`src/rtl/spu_pkg.sv`:
```
// spu_pkg: shared types and constants for the SPU issue router.
//   instr_t      - one decoded instruction as carried through the router
//   PAIR/HOLD    - router state encodings
//   SPU_*_W      - default field widths (REG_W default is SPU_REG_W)
package spu_pkg;

    localparam int unsigned SPU_REG_W  = 7;
    localparam int unsigned SPU_IMM_W  = 26;
    localparam int unsigned SPU_LAT_W  = 4;
    localparam int unsigned SPU_UNIT_W = 3;
    localparam int unsigned SPU_USE_W  = 3;

    // regs = {RA,RB,RC,RT}; srcs = {useRA,useRB,useRC}
    typedef struct packed {
        logic [4*SPU_REG_W-1:0] regs;
        logic [SPU_IMM_W-1:0]   imm;
        logic [SPU_LAT_W-1:0]   lat;
        logic [SPU_UNIT_W-1:0]  unit;
        logic                   we;
        logic                   even;
        logic [SPU_USE_W-1:0]   srcs;
    } instr_t;

    localparam logic [0:0] PAIR = 1'b0;
    localparam logic [0:0] HOLD = 1'b1;

endpackage

```
`src/rtl/spu_pair_hazard.sv`:
```
// spu_pair_hazard: combinational hazard detect for an in-order instruction pair.
//   inputs : slot valids, pipe selects, slot0 write enable, slot1 source enables,
//            both register tuples {RA,RB,RC,RT}
//   outputs: conflict (both need the same pipe), dep (slot1 reads slot0 RT),
//            split (pair must issue over two cycles)
module spu_pair_hazard #(
    parameter int unsigned REG_W = spu_pkg::SPU_REG_W
) (
    input  logic               s0_valid,
    input  logic               s1_valid,
    input  logic               s0_even,
    input  logic               s1_even,
    input  logic               s0_we,
    input  logic [2:0]         s1_use,
    input  logic [4*REG_W-1:0] s0_regs,
    input  logic [4*REG_W-1:0] s1_regs,
    output logic               conflict,
    output logic               dep,
    output logic               split
);

    logic [REG_W-1:0] s0_rt;
    logic [REG_W-1:0] s1_ra;
    logic [REG_W-1:0] s1_rb;
    logic [REG_W-1:0] s1_rc;
    logic [REG_W-1:0] s1_rt_unused;
    logic [3*REG_W-1:0] s0_src_unused;

    assign {s0_src_unused, s0_rt}       = s0_regs;
    assign {s1_ra, s1_rb, s1_rc, s1_rt_unused} = s1_regs;

    logic src_hit;
    assign src_hit = (s1_use[2] && (s1_ra == s0_rt)) ||
                     (s1_use[1] && (s1_rb == s0_rt)) ||
                     (s1_use[0] && (s1_rc == s0_rt));

    assign dep      = s0_valid && s1_valid && s0_we && src_hit;
    assign conflict = s0_valid && s1_valid && (s0_even == s1_even);
    assign split    = dep || conflict;

endmodule

```
`src/rtl/spu_issue_router.sv`:
```
// spu_issue_router: registered dual-issue steering of a decode pair onto the
// even/odd SPU pipe issue registers.
//   clk, reset        - clock, synchronous active-high reset
//   in_valid/in_ready - decode pair handshake (in_ready is combinational)
//   stall, flush      - downstream freeze / discard
//   s0_*, s1_*        - slot0 (older) and slot1 (younger) instruction fields
//   ev_*, od_*        - even/odd pipe issue registers
//   ev_older          - both pipes valid and the even one holds the older instruction
//   dual_cnt          - saturating count of pairs issued in one cycle
//   split_cnt         - saturating count of pairs split over two cycles
// Field widths other than CNT_W must match the spu_pkg defaults.
module spu_issue_router
    import spu_pkg::*;
#(
    parameter int unsigned REG_W  = SPU_REG_W,
    parameter int unsigned IMM_W  = SPU_IMM_W,
    parameter int unsigned LAT_W  = SPU_LAT_W,
    parameter int unsigned UNIT_W = SPU_UNIT_W,
    parameter int unsigned CNT_W  = 16
) (
    input  logic               clk,
    input  logic               reset,
    input  logic               in_valid,
    output logic               in_ready,
    input  logic               stall,
    input  logic               flush,
    input  logic               s0_valid,
    input  logic               s1_valid,
    input  logic               s0_even,
    input  logic               s1_even,
    input  logic               s0_we,
    input  logic               s1_we,
    input  logic [2:0]         s0_use,
    input  logic [2:0]         s1_use,
    input  logic [4*REG_W-1:0] s0_regs,
    input  logic [4*REG_W-1:0] s1_regs,
    input  logic [IMM_W-1:0]   s0_imm,
    input  logic [IMM_W-1:0]   s1_imm,
    input  logic [LAT_W-1:0]   s0_lat,
    input  logic [LAT_W-1:0]   s1_lat,
    input  logic [UNIT_W-1:0]  s0_unit,
    input  logic [UNIT_W-1:0]  s1_unit,
    output logic               ev_valid,
    output logic               od_valid,
    output logic [4*REG_W-1:0] ev_regs,
    output logic [4*REG_W-1:0] od_regs,
    output logic [IMM_W-1:0]   ev_imm,
    output logic [IMM_W-1:0]   od_imm,
    output logic [LAT_W-1:0]   ev_lat,
    output logic [LAT_W-1:0]   od_lat,
    output logic [UNIT_W-1:0]  ev_unit,
    output logic [UNIT_W-1:0]  od_unit,
    output logic               ev_we,
    output logic               od_we,
    output logic               ev_older,
    output logic [CNT_W-1:0]   dual_cnt,
    output logic [CNT_W-1:0]   split_cnt
);

    function automatic logic [CNT_W-1:0] sat_inc(input logic [CNT_W-1:0] v);
        return (v == {CNT_W{1'b1}}) ? v : v + 1'b1;
    endfunction

    logic [0:0]       state_q, state_d;
    instr_t           hold_q, hold_d;
    instr_t           ev_q, ev_d, od_q, od_d;
    logic             ev_valid_q, ev_valid_d, od_valid_q, od_valid_d;
    logic             ev_older_q, ev_older_d;
    logic [CNT_W-1:0] dual_q, dual_d, split_q, split_d;
    instr_t           i0, i1;
    logic             conflict, dep, split;

    spu_pair_hazard #(
        .REG_W (REG_W)
    ) u_hazard (
        .s0_valid (s0_valid),
        .s1_valid (s1_valid),
        .s0_even  (s0_even),
        .s1_even  (s1_even),
        .s0_we    (s0_we),
        .s1_use   (s1_use),
        .s0_regs  (s0_regs),
        .s1_regs  (s1_regs),
        .conflict (conflict),
        .dep      (dep),
        .split    (split)
    );

    assign in_ready = (state_q == PAIR) && !stall;

    always_comb begin
        i0 = '{regs: s0_regs, imm: s0_imm, lat: s0_lat, unit: s0_unit,
               we: s0_we, even: s0_even, srcs: s0_use};
        i1 = '{regs: s1_regs, imm: s1_imm, lat: s1_lat, unit: s1_unit,
               we: s1_we, even: s1_even, srcs: s1_use};

        state_d    = state_q;
        hold_d     = hold_q;
        ev_d       = ev_q;
        od_d       = od_q;
        ev_valid_d = ev_valid_q;
        od_valid_d = od_valid_q;
        ev_older_d = ev_older_q;
        dual_d     = dual_q;
        split_d    = split_q;

        if (flush) begin
            // Wins over stall and over any acceptance this cycle.
            ev_valid_d = 1'b0;
            od_valid_d = 1'b0;
            ev_older_d = 1'b0;
            state_d    = PAIR;
            hold_d     = '0;
        end else if (!stall) begin
            // Every non-stalled cycle reloads the valids so nothing issues twice.
            ev_valid_d = 1'b0;
            od_valid_d = 1'b0;
            ev_older_d = 1'b0;
            if (state_q == HOLD) begin
                if (hold_q.even) begin
                    ev_valid_d = 1'b1;
                    ev_d       = hold_q;
                end else begin
                    od_valid_d = 1'b1;
                    od_d       = hold_q;
                end
                hold_d  = '0;
                state_d = PAIR;
            end else if (in_valid) begin
                if (s0_valid) begin
                    if (i0.even) begin
                        ev_valid_d = 1'b1;
                        ev_d       = i0;
                    end else begin
                        od_valid_d = 1'b1;
                        od_d       = i0;
                    end
                end
                if (split) begin
                    hold_d  = i1;
                    state_d = HOLD;
                    split_d = sat_inc(split_q);
                end else begin
                    if (s1_valid) begin
                        if (i1.even) begin
                            ev_valid_d = 1'b1;
                            ev_d       = i1;
                        end else begin
                            od_valid_d = 1'b1;
                            od_d       = i1;
                        end
                    end
                    if (s0_valid && s1_valid) begin
                        ev_older_d = s0_even;
                        dual_d     = sat_inc(dual_q);
                    end
                end
            end
        end
    end

    always_ff @(posedge clk) begin
        if (reset) begin
            state_q    <= PAIR;
            hold_q     <= '0;
            ev_q       <= '0;
            od_q       <= '0;
            ev_valid_q <= 1'b0;
            od_valid_q <= 1'b0;
            ev_older_q <= 1'b0;
            dual_q     <= '0;
            split_q    <= '0;
        end else begin
            state_q    <= state_d;
            hold_q     <= hold_d;
            ev_q       <= ev_d;
            od_q       <= od_d;
            ev_valid_q <= ev_valid_d;
            od_valid_q <= od_valid_d;
            ev_older_q <= ev_older_d;
            dual_q     <= dual_d;
            split_q    <= split_d;
        end
    end

    assign ev_valid  = ev_valid_q;
    assign od_valid  = od_valid_q;
    assign ev_regs   = ev_q.regs;
    assign od_regs   = od_q.regs;
    assign ev_imm    = ev_q.imm;
    assign od_imm    = od_q.imm;
    assign ev_lat    = ev_q.lat;
    assign od_lat    = od_q.lat;
    assign ev_unit   = ev_q.unit;
    assign od_unit   = od_q.unit;
    assign ev_we     = ev_q.we;
    assign od_we     = od_q.we;
    assign ev_older  = ev_older_q;
    assign dual_cnt  = dual_q;
    assign split_cnt = split_q;

    // Pipe select and source enables are not forwarded downstream.
    logic unused_fields;
    assign unused_fields = ^{ev_q.srcs, ev_q.even, od_q.srcs, od_q.even, hold_q.srcs};

endmodule

```
`config.mk`:
```
export PLATFORM = ihp-sg13g2
export DESIGN_NAME = spu_issue_router
export DESIGN_NICKNAME = d
export VERILOG_FILES = /design/src/rtl/spu_pkg.sv /design/src/rtl/spu_pair_hazard.sv /design/src/rtl/spu_issue_router.sv
export SDC_FILE = /design/constraint.sdc
export NUM_CORES = 1
export LEC_CHECK = 0
export BUFFER_PORTS_ARGS = -buffer_cell sg13g2_buf_4
export CAP_MARGIN = 20
export CORE_ASPECT_RATIO = 1.5
export CORE_UTILIZATION = 45
export DETAILED_ROUTE_END_ITERATION = 12
export GPL_TIMING_DRIVEN = 0
export PLACE_DENSITY = 0.69
export SYNTH_ARGS = -nofsm -noshare
export SYNTH_HDL_FRONTEND = slang
export SYNTH_SLANG_ARGS = --single-unit
```
`constraint.sdc`:
```
create_clock -name clk -period 1.8 [get_ports clk]
set_input_delay 0.09 -clock clk [delete_from_list [all_inputs] [get_ports clk]]
set_output_delay 0.09 -clock clk [all_outputs]
set_load 0.03 [all_outputs]
```
==> summary.txt, run 1 <==
Route
  • Max Used Layer: Metal5
  • Initial DRC count: 1111
  • Via count: 13173
  • Number of detailed-route iterations in the first pass: 5
  • Metal4 wire len: 5030 µm
  • Drt drc: 0
  • Wire length on Metal3: 28300 µm
  • DRT Wirelength: 69800 µm
  • Routed Antenna Nets: 0
  • WL/cell: 33.0 µm
  • Via density: 6.23
  • DRT Metal2 WL: 36400 µm

GRT
  • Initial antenna violation count: 0
  • GR Overflow Total: 0
  • Largest net degree at the start of global routing: 9
  • Vias in the first global route: 13106
  • Gr usage total: 13.6%
  • Global-route wire length before repair: 102000 µm

Place
  • Placed cell count: 2006
  • Placer Congestion: 0.539
  • DP Wirelength: 56600 µm
  • IO buf count: 285
  • Post-Place Cell Area: 29200 µm²

Clock tree
  • Worst skew pair latency: 0.32 ns
  • Max Root-Sink Buffers: 3
  • Clock sinks: 223
  • CTS H-tree depth: 2
  • Clk slew on worst S/H paths: 0.03 ns
  • CTS tree: done
  • Clk root buf: buf_8
  • CTS buffer count: 33

Yosys
  • Unique masters post-synth: 34
  • Mux cell area share after synthesis: 0.402%
  • Sequential area share after synthesis: 48.4%
  • Mean Syn Cell Area: 16.4 µm²
  • Simple-gate share of the synthesized area: 24.5%
  • Cells after Synth: 1373
  • Compound-Gate Fraction of Synth Area: 18.7%
  • Synth Warn #: 1
  • Cell Area, Synth: 22600 µm²
  • XOR/XNOR share of the synthesized area: 1.99%
  • Register bit count reported by yosys: 223
  • Largest family of logic cells by synthesized area: simple AND/OR/NAND/NOR gates

Timing
  • Worst Max-Slew Pin Slew: 0.329 ns
  • Period utilization: 99.9%
  • Highest Clock Rate: 556 MHz
  • Final hold vios: 0
  • Final Max Tran Viols: 0
  • Slew HR: 86.9%
  • RSZ-0062 raised after global routing: true
  • Post-layout minimum cycle time: 1.80 ns
  • Final count of negative-setup-slack endpoints: 0
  • Max-fanout violation count: 0
  • Setup TNS Final: 0 ns
  • Clock skew: 0.00702 ns

Critical path
  • Delay-heaviest family, CP: simple AND/OR/NAND/NOR gates
  • Crit path largest cell delay: 0.21 ns
  • Critical Path Slowest Stage Cell: and4_1
  • Critical path class: reg -> reg
  • CP cell instances: nand4_1 -> buf_2 -> nor4_2 -> and4_1 -> buf_8 -> and4_1 -> a221oi_1 -> buf_4 -> buf_16 -> buf_16 -> nand3_1 -> mux2_1
  • Worst path arrival time: 1.99 ns
  • WP data required: 1.99 ns
  • Reg2reg setup slack: 0.001 ns
  • Buf/Inv on CP: 5
  • CP Capture Type: flip-flop
  • Worst Setup Start Kind: flip-flop
  • Peak fanout along the critical path: 8

Cells and area
  • Diode count: 0
  • Most common cell after layout, fill and taps aside: buf_4
  • Nets: 2253
  • Post-layout util: 64.2%
  • Most frequent cells in the layout: 297 x buf_4, 227 x buf_1, 223 x tiehi
  • Area of the multi-input gates: 10300 µm²
  • Synth-to-layout area growth: 41.2%
  • Cell area after layout: 31900 µm²
  • Filler instances: 2582
  • Non-filler instance count after layout: 2113
  • Share of layout cells above drive strength 1: 18.8%
  • Reg area: 10900 µm²

Floorplanning
  • Die extent in y: 309 µm
  • I/O Pins: 299
  • Core area: 49600 µm²
  • Initial core utilization: 45.5%
  • Rows: 72
  • Die area: 67400 µm²
  • Tapcells: 0
  • Die span in x: 218 µm

Pwr
  • Pleak: 1310 nW
  • Maximum vdd drop: 0.0103 V
  • Post-layout power: 11.8 mW
  • Pwr/cell area: 370 nW/µm²

Min path
  • Hold crit path type: in -> reg

Run status
  • Status: finished, final reports clean

Flow run
  • Total of max-cap violations: 0
## tightest hold or removal path: stages
cell     delay [ns]
buf_1          0.11
nor2_1         0.05
o21ai_1        0.04
nand2_1        0.04
## cells in the mapped netlist
| master | count | area [µm²] |
|---|---|---|
| and2_1 | 7 | 63.5 |
| a221oi_1 | 126 | 1830 |
| nand3_1 | 17 | 154 |
| buf_4 | 4 | 58.1 |
| nor2_1 | 25 | 181 |
| nand3b_1 | 170 | 2160 |
| and3_1 | 3 | 38.1 |
| a21oi_1 | 214 | 1940 |
| nand2_1 | 204 | 1480 |
| tiehi | 1 | 7.26 |
| a22oi_1 | 2 | 21.7 |
| nor2b_1 | 19 | 172 |
| xnor2_1 | 15 | 218 |
| or4_1 | 2 | 29.0 |
| buf_8 | 2 | 47.2 |
| buf_2 | 26 | 236 |
| or3_1 | 21 | 267 |
| mux2_1 | 5 | 90.7 |
| nand2b_1 | 57 | 517 |
| or2_1 | 6 | 54.4 |
| buf_1 | 118 | 856 |
| and4_1 | 8 | 116 |
| a21o_1 | 18 | 229 |
| nor4_1 | 3 | 32.7 |
| inv_1 | 21 | 114 |
| nor3_1 | 7 | 63.5 |
| xor2_1 | 16 | 232 |
| nor4_2 | 2 | 43.5 |
| nor2_2 | 1 | 10.9 |
| dfrbpq_1 | 223 | 10900 |
| o21ai_1 | 7 | 63.5 |
| a21oi_2 | 9 | 131 |
| nand4_1 | 13 | 142 |
| buf_16 | 1 | 45.4 |
## through the flow
step | setup WS [ns] | hold WS (ns)
after floorplan | 0.0327 | 0.208
after global placement | -0.209 | 0.279
after detailed placement | -0.365 | 0.284
after CTS | 0.00600 | 0.0495
after global routing | -0.0946 | 0.0684
final | 0.00102 | 0.0489
## final timing paths
kind / end / start / cells past startpoint
setup / recovery: split_cnt[13] / split_cnt[1] / 12
hold / removal: dual_cnt[9] / reset / 4
setup reg to reg: split_cnt[13] / split_cnt[1] / 12
hold reg to reg: hold_q[45] / hold_q[45] / 2
## per-layer routing
metal / vias up / GRT usage, %
Metal5: - / 0
Metal4: 4 / 1.57
Metal3: 608 / 19.1
Metal2: 6163 / 36.0
Metal1: 6398 / -
## power by group
group / switching (mW) / internal (mW) / total, mW
clock: 1.48 / 2.45 / 3.93
combinational: 0.570 / 0.499 / 1.07
sequential: 0.0187 / 6.78 / 6.80
total: 2.07 / 9.73 / 11.8
## registers in the layout, indices dropped and copies added (netlist names)
| name | count |
|---|---|
| od_we | 1 |
| ev_we | 1 |
| ev_unit | 3 |
| ev_lat | 4 |
| od_lat | 4 |
| od_imm | 26 |
| ev_older | 1 |
| ev_valid | 1 |
| od_valid | 1 |
| state_q | 1 |
| dual_cnt | 16 |
| ev_regs | 28 |
| split_cnt | 16 |
| od_regs | 28 |
| od_unit | 3 |
| ev_imm | 26 |
| hold_q | 63 |
## repair_timing
item / in CTS / in global routing
setup buffers: 7 / 8
hold endpoints to repair: 63 / 0
endpoints found under the setup margin: 98 / 101
hold buffers: 63 / 0
pin swaps: 5 / 9
gates resized for setup: 20 / 19
## layout make-up
cell class / instances / share of cell area, %
multi-input cells: 977 / 32.3
clock buffers: 33 / 4.36
clock inverters: 1 / 0.0171
tie cells: 223 / 5.08
plain buffers: 146 / 3.81
repair buffers: 489 / 19.8
flip-flops and latches: 223 / 34.3
inverters: 21 / 0.359
## cell families after synthesis
group | Yosys count
buf+inv | 172
other cells | 1
mux | 5
flops | 223
compound gates | 376
xor+xnor | 31
simple gates | 565
(Power assumes the default switching activity.)
==> run 2: changes to the inputs <==
--- a/config.mk
+++ b/config.mk
@@ -11,7 +11,7 @@
 export CORE_UTILIZATION = 45
 export DETAILED_ROUTE_END_ITERATION = 12
 export GPL_TIMING_DRIVEN = 0
-export PLACE_DENSITY = 0.69
+export PLACE_DENSITY = 0.71
 export SYNTH_ARGS = -nofsm -noshare
 export SYNTH_HDL_FRONTEND = slang
 export SYNTH_SLANG_ARGS = --single-unit
==> constraint.sdc (replaced) <==
create_clock -name clk -period 1.6 [get_ports clk]
set_input_delay 0.08 -clock clk [delete_from_list [all_inputs] [get_ports clk]]
set_output_delay 0.08 -clock clk [all_outputs]
set_load 0.03 [all_outputs]
==> summary.txt, run 2 (synthesis results as in run 1) <==
GRT
  • Largest net degree at the start of global routing: 9 (unchanged)
  • Global-route wire length before repair: 102000 µm (about the same)
  • Vias in the first global route: 13107 (was 13106)
  • Initial antenna violation count: 0 (unchanged)
  • Gr usage total: 13.6% (about the same)
  • GR Overflow Total: 0 (unchanged)

Place
  • DP Wirelength: 56800 µm (was 56600 µm)
  • Placed cell count: 2006 (unchanged)
  • IO buf count: 285 (unchanged)
  • Placer Congestion: 0.541 (was 0.539)
  • Post-Place Cell Area: 29200 µm² (about the same)
  • Setup Slack @ Placement: -0.593 ns (was -0.365 ns)

Cells and area
  • Nets: 2262 (was 2253)
  • Cell area after layout: 32200 µm² (was 31900 µm²)
  • Max reg flops: 63 (unchanged)
  • Share of layout cells above drive strength 1: 21.1% (was 18.8%)
  • Most frequent cells in the layout: 306 x buf_4, 223 x tiehi, 215 x dfrbpq_1 (was 297 x buf_4, 227 x buf_1, 223 x tiehi)
  • Largest Register: hold_q (unchanged)
  • Diode count: 0 (unchanged)
  • Filler instances: 2493 (was 2582)
  • Non-filler instance count after layout: 2122 (was 2113)
  • Post-layout util: 64.8% (was 64.2%)
  • Synth-to-layout area growth: 42.5% (was 41.2%)
  • Most common cell after layout, fill and taps aside: buf_4 (unchanged)

Min path
  • Hold path cells: 4 (unchanged)
  • Worst Hold Path EP: dual_cnt[9] (unchanged)
  • HP Start: reset (unchanged)
  • Hold crit path type: in -> reg (unchanged)

Timing
  • Final count of negative-setup-slack endpoints: 9 (was 0)
  • Final WS setup: -0.0298 ns (was 0.00102 ns)
  • Final hold slack: 0.0750 ns (was 0.0489 ns)
  • Clock skew: 0.00684 ns (was 0.00702 ns)
  • Period utilization: 102% (was 99.9%)
  • Worst Max-Slew Pin Slew: 0.317 ns (was 0.329 ns)
  • Max-fanout violation count: 0 (unchanged)
  • Post-layout minimum cycle time: 1.63 ns (was 1.80 ns)
  • Slew HR: 87.4% (was 86.9%)
  • Final hold vios: 0 (unchanged)
  • Final Max Tran Viols: 0 (unchanged)
  • RSZ-0062 raised after global routing: true (unchanged)
  • Setup TNS Final: -0.130 ns (was 0 ns)
  • Highest Clock Rate: 614 MHz (was 556 MHz)

Clock tree
  • Max Root-Sink Buffers: 3 (unchanged)
  • CTS tree: done (unchanged)
  • Clk slew on worst S/H paths: 0.03 ns (about the same)
  • Clock sinks: 223 (unchanged)
  • CTS buffer count: 33 (unchanged)
  • CTS H-tree depth: 2 (unchanged)
  • Worst skew pair latency: 0.32 ns (about the same)
  • Clk root buf: buf_8 (unchanged)

Floorplanning
  • I/O Pins: 299 (unchanged)
  • Die extent in y: 309 µm (unchanged)
  • Tapcells: 0 (unchanged)
  • Die area: 67400 µm² (unchanged)
  • Core area: 49600 µm² (unchanged)
  • Initial core utilization: 45.5% (unchanged)
  • Rows: 72 (unchanged)
  • Die span in x: 218 µm (unchanged)

Route
  • Via density: 6.33 (was 6.23)
  • Number of detailed-route iterations in the first pass: 5 (unchanged)
  • DRT Metal2 WL: 36000 µm (was 36400 µm)
  • Routed Antenna Nets: 0 (unchanged)
  • Metal4 wire len: 5930 µm (was 5030 µm)
  • Max Used Layer: Metal5 (unchanged)
  • Initial DRC count: 1123 (was 1111)
  • Wire length on Metal3: 28200 µm (was 28300 µm)
  • Drt drc: 0 (unchanged)
  • DRT Wirelength: 70300 µm (was 69800 µm)
  • WL/cell: 33.1 µm (was 33.0 µm)
  • Via count: 13434 (was 13173)

Critical path
  • CP cell instances: nand4_1 -> nor4_2 -> and4_2 -> and4_1 -> a221oi_1 -> buf_4 -> buf_16 -> buf_1 -> a21o_1 -> a21oi_2 (was nand4_1 -> buf_2 -> nor4_2 -> and4_1 -> buf_8 -> and4_1 -> a221oi_1 -> buf_4 -> buf_16 -> buf_16 -> nand3_1 -> mux2_1)
  • CP Capture Type: flip-flop (unchanged)
  • Worst path arrival time: 1.82 ns (was 1.99 ns)
  • RR Startpoint: split_cnt[0] (was split_cnt[1])
  • Critical path class: reg -> reg (unchanged)
  • Reg2reg setup slack: -0.03 ns (was 0.001 ns)
  • Crit path largest cell delay: 0.21 ns (about the same)
  • R2r worst-path depth: 10 (was 12)
  • Critical Path Slowest Stage Cell: and4_2 (was and4_1)
  • Worst Setup Start Kind: flip-flop (unchanged)
  • WP data required: 1.79 ns (was 1.99 ns)
  • Worst R2R End: split_cnt[2] (was split_cnt[13])
  • Peak fanout along the critical path: 3 (was 8)

Pwr
  • Pwr/cell area: 413 nW/µm² (was 370 nW/µm²)
  • Post-layout power: 13.3 mW (was 11.8 mW)
  • Power share of the clock group: 33.1% (was 33.3%)
  • Logic pwr share: 9.3% (was 9.1%)
  • Sw Share: 17.3% (was 17.5%)
  • NetSw: 2.30 mW (was 2.07 mW)
  • Pleak: 1320 nW (was 1310 nW)
  • Seq pwr share: 57.6% (about the same)
  • Maximum vdd drop: 0.0379 V (was 0.0103 V)
  • P_int: 11.0 mW (was 9.73 mW)

Flow run
  • Total of max-cap violations: 0 (unchanged)

Run status
  • Failing checks: negative setup slack
  • Status: finished with violations (was finished, final reports clean)
[run 2: power groups by stage]
| stage | Combinational (mW) | Clock [mW] | Sequential, mW |
|---|---|---|---|
| global placement | 0.998 | 0 | 7.72 |
| finish | 1.23 | 4.39 | 7.65 |
| detailed placement | 1.08 | 0 | 7.72 |
| CTS | 1.19 | 4.42 | 7.65 |
| floorplan | 0.500 | 0 | 7.76 |
| global route | 1.32 | 4.62 | 7.65 |
[run 2: cell type report]
type                    count  area, µm²  share of cell area (%)
plain buffers             144       1230                    3.83
tie cells                 223       1620                    5.03
clock inverters             1       5.44                  0.0169
flip-flops and latches    223      10900                    34.0
repair buffers            500       6540                    20.3
multi-input cells         977      10300                    32.1
clock buffers              33       1390                    4.32
inverters                  21        114                   0.355
[run 2: worst max path at each step]
stage	startpoint	endpoint
after floorplan	split_cnt[0]	split_cnt[13]
after global placement	s0_regs[4]	od_lat[2]
after detailed placement	s0_valid	ev_imm[7]
after CTS	split_cnt[3]	split_cnt[13]
after global routing	split_cnt[0]	split_cnt[12]
final	split_cnt[0]	split_cnt[2]
[run 2: worst max-delay path, delay by kind of cell, from the launching register on]
family / cells / cell delay (ns)
compound gates: 3 / 0.28
buf+inv: 3 / 0.32
flops: 1 / 0.19
simple gates: 4 / 0.69
[run 2: per-layer routing]
metal   track usage [%]  up-vias
Metal1                -     6427
Metal5                0        -
Metal2             36.0     6298
Metal4             1.73       15
Metal3             18.8      694
[run 2: timing repair]
item | in CTS | in global routing
resized for setup | 56 | 49
pin swaps | 11 | 12
setup buffers | 12 | 14
hold endpoints to repair | 63 | 0
hold buffers | 63 | 0
endpoints found under the setup margin | 197 | 183
==> run 3: changes to the inputs <==
--- a/config.mk
+++ b/config.mk
@@ -11,7 +11,9 @@
 export CORE_UTILIZATION = 45
 export DETAILED_ROUTE_END_ITERATION = 12
 export GPL_TIMING_DRIVEN = 0
-export PLACE_DENSITY = 0.71
+export PLACE_DENSITY = 0.7
+export REMOVE_ABC_BUFFERS = 1
 export SYNTH_ARGS = -nofsm -noshare
 export SYNTH_HDL_FRONTEND = slang
+export SYNTH_HIERARCHICAL = 1
 export SYNTH_SLANG_ARGS = --single-unit
==> summary.txt, run 3 <==
Run status
  • Status: finished with violations (unchanged)
  • Failing checks: negative setup slack (unchanged)

Floorplanning
  • Core area: 54300 µm² (was 49600 µm²)
  • Tapcells: 0 (unchanged)
  • Initial core utilization: 45.9% (was 45.5%)
  • Die span in x: 227 µm (was 218 µm)
  • I/O Pins: 299 (unchanged)
  • Die area: 73400 µm² (was 67400 µm²)
  • Die extent in y: 323 µm (was 309 µm)
  • Rows: 75 (was 72)

Critical path
  • Critical path class: in -> reg (was reg -> reg)
  • Worst R2R End: split_cnt[10] (was split_cnt[2])
  • Critical Path Slowest Stage Cell: nor4_2 (was and4_2)
  • CP cell instances: buf_4 -> xor2_1 -> nor4_2 -> a21oi_1 -> a22oi_1 -> buf_1 -> nor2b_2 -> buf_8 -> buf_16 -> a221oi_1 -> nand3b_1 -> buf_4 -> buf_16 -> buf_16 -> buf_16 -> a22oi_1 -> nor2_1 (was nand4_1 -> nor4_2 -> and4_2 -> and4_1 -> a221oi_1 -> buf_4 -> buf_16 -> buf_1 -> a21o_1 -> a21oi_2)
  • Reg2reg setup slack: -0.01 ns (was -0.03 ns)
  • Worst path arrival time: 1.89 ns (was 1.82 ns)
  • RR Startpoint: state_q (was split_cnt[0])
  • CP Capture Type: flip-flop (unchanged)
  • Most used cell, CP: buf_16
  • R2r worst-path depth: 11 (was 10)
  • WP data required: 1.73 ns (was 1.79 ns)
  • Crit path largest cell delay: 0.21 ns (about the same)
  • Worst Setup Start Kind: primary input (was flip-flop)
  • Peak fanout along the critical path: 7 (was 3)

Cells and area
  • Filler instances: 2644 (was 2493)
  • Most common cell after layout, fill and taps aside: buf_4 (unchanged)
  • Share of layout cells above drive strength 1: 23.3% (was 21.1%)
  • Most frequent cells in the layout: 319 x buf_4, 232 x a21oi_1, 223 x dfrbpq_1, 223 x tiehi, 216 x nand2_1 (was 306 x buf_4, 223 x tiehi, 215 x dfrbpq_1)
  • Diode count: 0 (unchanged)
  • Non-filler instance count after layout: 2554 (was 2122)
  • Max reg flops: 63 (unchanged)
  • Post-layout util: 68.7% (was 64.8%)
  • Synth-to-layout area growth: 49.6% (was 42.5%)
  • Largest Register: hold_q (unchanged)
  • Cell area after layout: 37300 µm² (was 32200 µm²)
  • Nets: 2694 (was 2262)

Route
  • Drt drc: 0 (unchanged)
  • Via count: 15929 (was 13434)
  • WL/cell: 32.7 µm (was 33.1 µm)
  • Via density: 6.24 (was 6.33)
  • Routed Antenna Nets: 0 (unchanged)
  • Initial DRC count: 1125 (was 1123)
  • DRT Wirelength: 83400 µm (was 70300 µm)
  • Number of detailed-route iterations in the first pass: 5 (unchanged)

GRT
  • Grt Metal4 use: 1.22% (was 1.73%)
  • Global-route wire length before repair: 122000 µm (was 102000 µm)
  • Metal3 usage: 22.1% (was 18.8%)
  • Initial antenna violation count: 1 (was 0)
  • Vias in the first global route: 15387 (was 13107)
  • Largest net degree at the start of global routing: 9 (unchanged)
  • GR Overflow Total: 0 (unchanged)
  • Gr usage total: 14.7% (was 13.6%)
  • Metal2 track demand over resource: 37.0% (was 36.0%)
  • Busiest grt layer: Metal2 (unchanged)

Flow run
  • Total of max-cap violations: 0 (unchanged)

Yosys
  • Cell Area, Synth: 24900 µm² (was 22600 µm²)
  • Synth Warn #: 4 (was 1)
  • Mean Syn Cell Area: 13.8 µm² (was 16.4 µm²)
  • Cells after Synth: 1804 (was 1373)

Place
  • DP Wirelength: 62400 µm (was 56800 µm)
  • Post-Place Cell Area: 31400 µm² (was 29200 µm²)
  • Placer Congestion: 0.527 (was 0.541)
  • IO buf count: 295 (was 285)
  • Placed cell count: 2404 (was 2006)

Clock tree
  • Worst skew pair latency: 0.26 ns (was 0.32 ns)
  • Clk root buf: buf_16 (was buf_8)
  • Max Root-Sink Buffers: 3 (unchanged)
  • Clock sinks: 223 (unchanged)
  • CTS H-tree depth: 2 (unchanged)
  • CTS buffer count: 33 (unchanged)
  • CTS tree: done (unchanged)
  • Clk slew on worst S/H paths: 0.03 ns (about the same)

Timing
  • Max-fanout violation count: 0 (unchanged)
  • Setup TNS Final: -13.05 ns (was -0.130 ns)
  • Clock skew: 0.00818 ns (was 0.00684 ns)
  • Slew HR: 85.7% (was 87.4%)
  • Highest Clock Rate: 566 MHz (was 614 MHz)
  • Final count of negative-setup-slack endpoints: 143 (was 9)
  • Post-layout minimum cycle time: 1.77 ns (was 1.63 ns)
  • Final Max Tran Viols: 0 (unchanged)
  • Worst Max-Slew Pin Slew: 0.358 ns (was 0.317 ns)
  • Final WS setup: -0.165 ns (was -0.0298 ns)
  • Final hold vios: 0 (unchanged)
  • Period utilization: 110% (was 102%)
  • RSZ-0062 raised after global routing: true (unchanged)

Min path
  • HP Start: s1_imm[4] (was reset)
  • Worst Hold Path EP: hold_q[16] (was dual_cnt[9])
  • Hold path cells: 3 (was 4)
  • Hold crit path type: in -> reg (unchanged)

Pwr
  • Maximum vdd drop: 0.00798 V (was 0.0379 V)
  • Pwr/cell area: 371 nW/µm² (was 413 nW/µm²)
  • Pleak: 1370 nW (was 1320 nW)
  • Post-layout power: 13.8 mW (was 13.3 mW)
[run 3: cell types whose count changed in the layout (fill, tap and decap cells not counted), sizes merged, moves of 20 or more]
cell | previous run | this run
nor2 | 26 | 85
buf | 614 | 665
nor2b | 19 | 72
o21ai | 7 | 131
nor3 | 7 | 27
inv | 22 | 75
and2 | 7 | 68
a21oi | 223 | 277
nand2b | 57 | 4
a221oi | 126 | 4
nand3b | 170 | 66
a22oi | 2 | 126
nand2 | 204 | 263
nand3 | 17 | 132
[run 3: per-layer routing]
layer | wire, µm | up-vias | part of all wire [%]
Metal5 | 49 | - | 0.059
Metal4 | 6070 | 5 | 7.3
Metal3 | 35700 | 810 | 43
Metal2 | 41600 | 7406 | 50
Metal1 | - | 7708 | -
[run 3: final cells by class]
type                            instances  area, µm²  share of cell area (%)
Inverter                               74        403                    1.08
Clock buffer                           33       1500                    4.02
Timing Repair Buffer                  676      10100                    27.1
Sequential cell                       223      10900                    29.3
Multi-Input combinational cell       1324      12700                    34.1
Tie cell                              223       1620                    4.34
Clock inverter                          1       5.44                  0.0146
[run 3: power by group]
| group | internal (mW) | total (mW) | switching, mW |
|---|---|---|---|
| logic | 0.703 | 1.46 | 0.761 |
| registers | 7.60 | 7.62 | 0.0179 |
| clock network | 3.00 | 4.73 | 1.73 |
| total | 11.3 | 13.8 | 2.51 |
[run 3: what timing repair did]
item                       in CTS  in global routing
pin swaps                      57                 86
hold buffers                   44                  0
setup buffers                  44                 39
setup endpoints to repair     222                205
gates resized for setup       305                151
hold endpoints to repair       44                  0
[run 3: metrics by stage]
step	worst slack (ns)	hold WS, ns
finish	-0.165	0.0288
global route	-0.271	0.00251
CTS	-0.0951	0.000512
detailed placement	-2.10	0.277
global placement	-8.15	0.270
floorplan	-3.32	0.133
[run 3: critical path, delay by kind of cell]
kind | cells | cell delay, ns
XOR/XNOR | 1 | 0.12
AND/OR/NAND/NOR | 4 | 0.46
AO/OA/AOI/OAI | 4 | 0.51
buffers and inverters | 8 | 0.71
[run 3: worst max-delay path by stage]
stage / cells after the start / startpoint / slack (ns) / to
6_report: 17 / s0_regs[1] / -0.17 / ev_imm[8]
3_3_place_gp: 11 / s1_even / -8.15 / od_regs[1]
3_5_place_dp: 21 / s1_even / -2.10 / od_imm[3]
5_1_grt: 17 / s0_regs[0] / -0.27 / od_unit[0]
2_1_floorplan: 9 / s1_regs[17] / -3.32 / ev_imm[14]
4_1_cts: 17 / s1_regs[24] / -0.1 / od_imm[3]
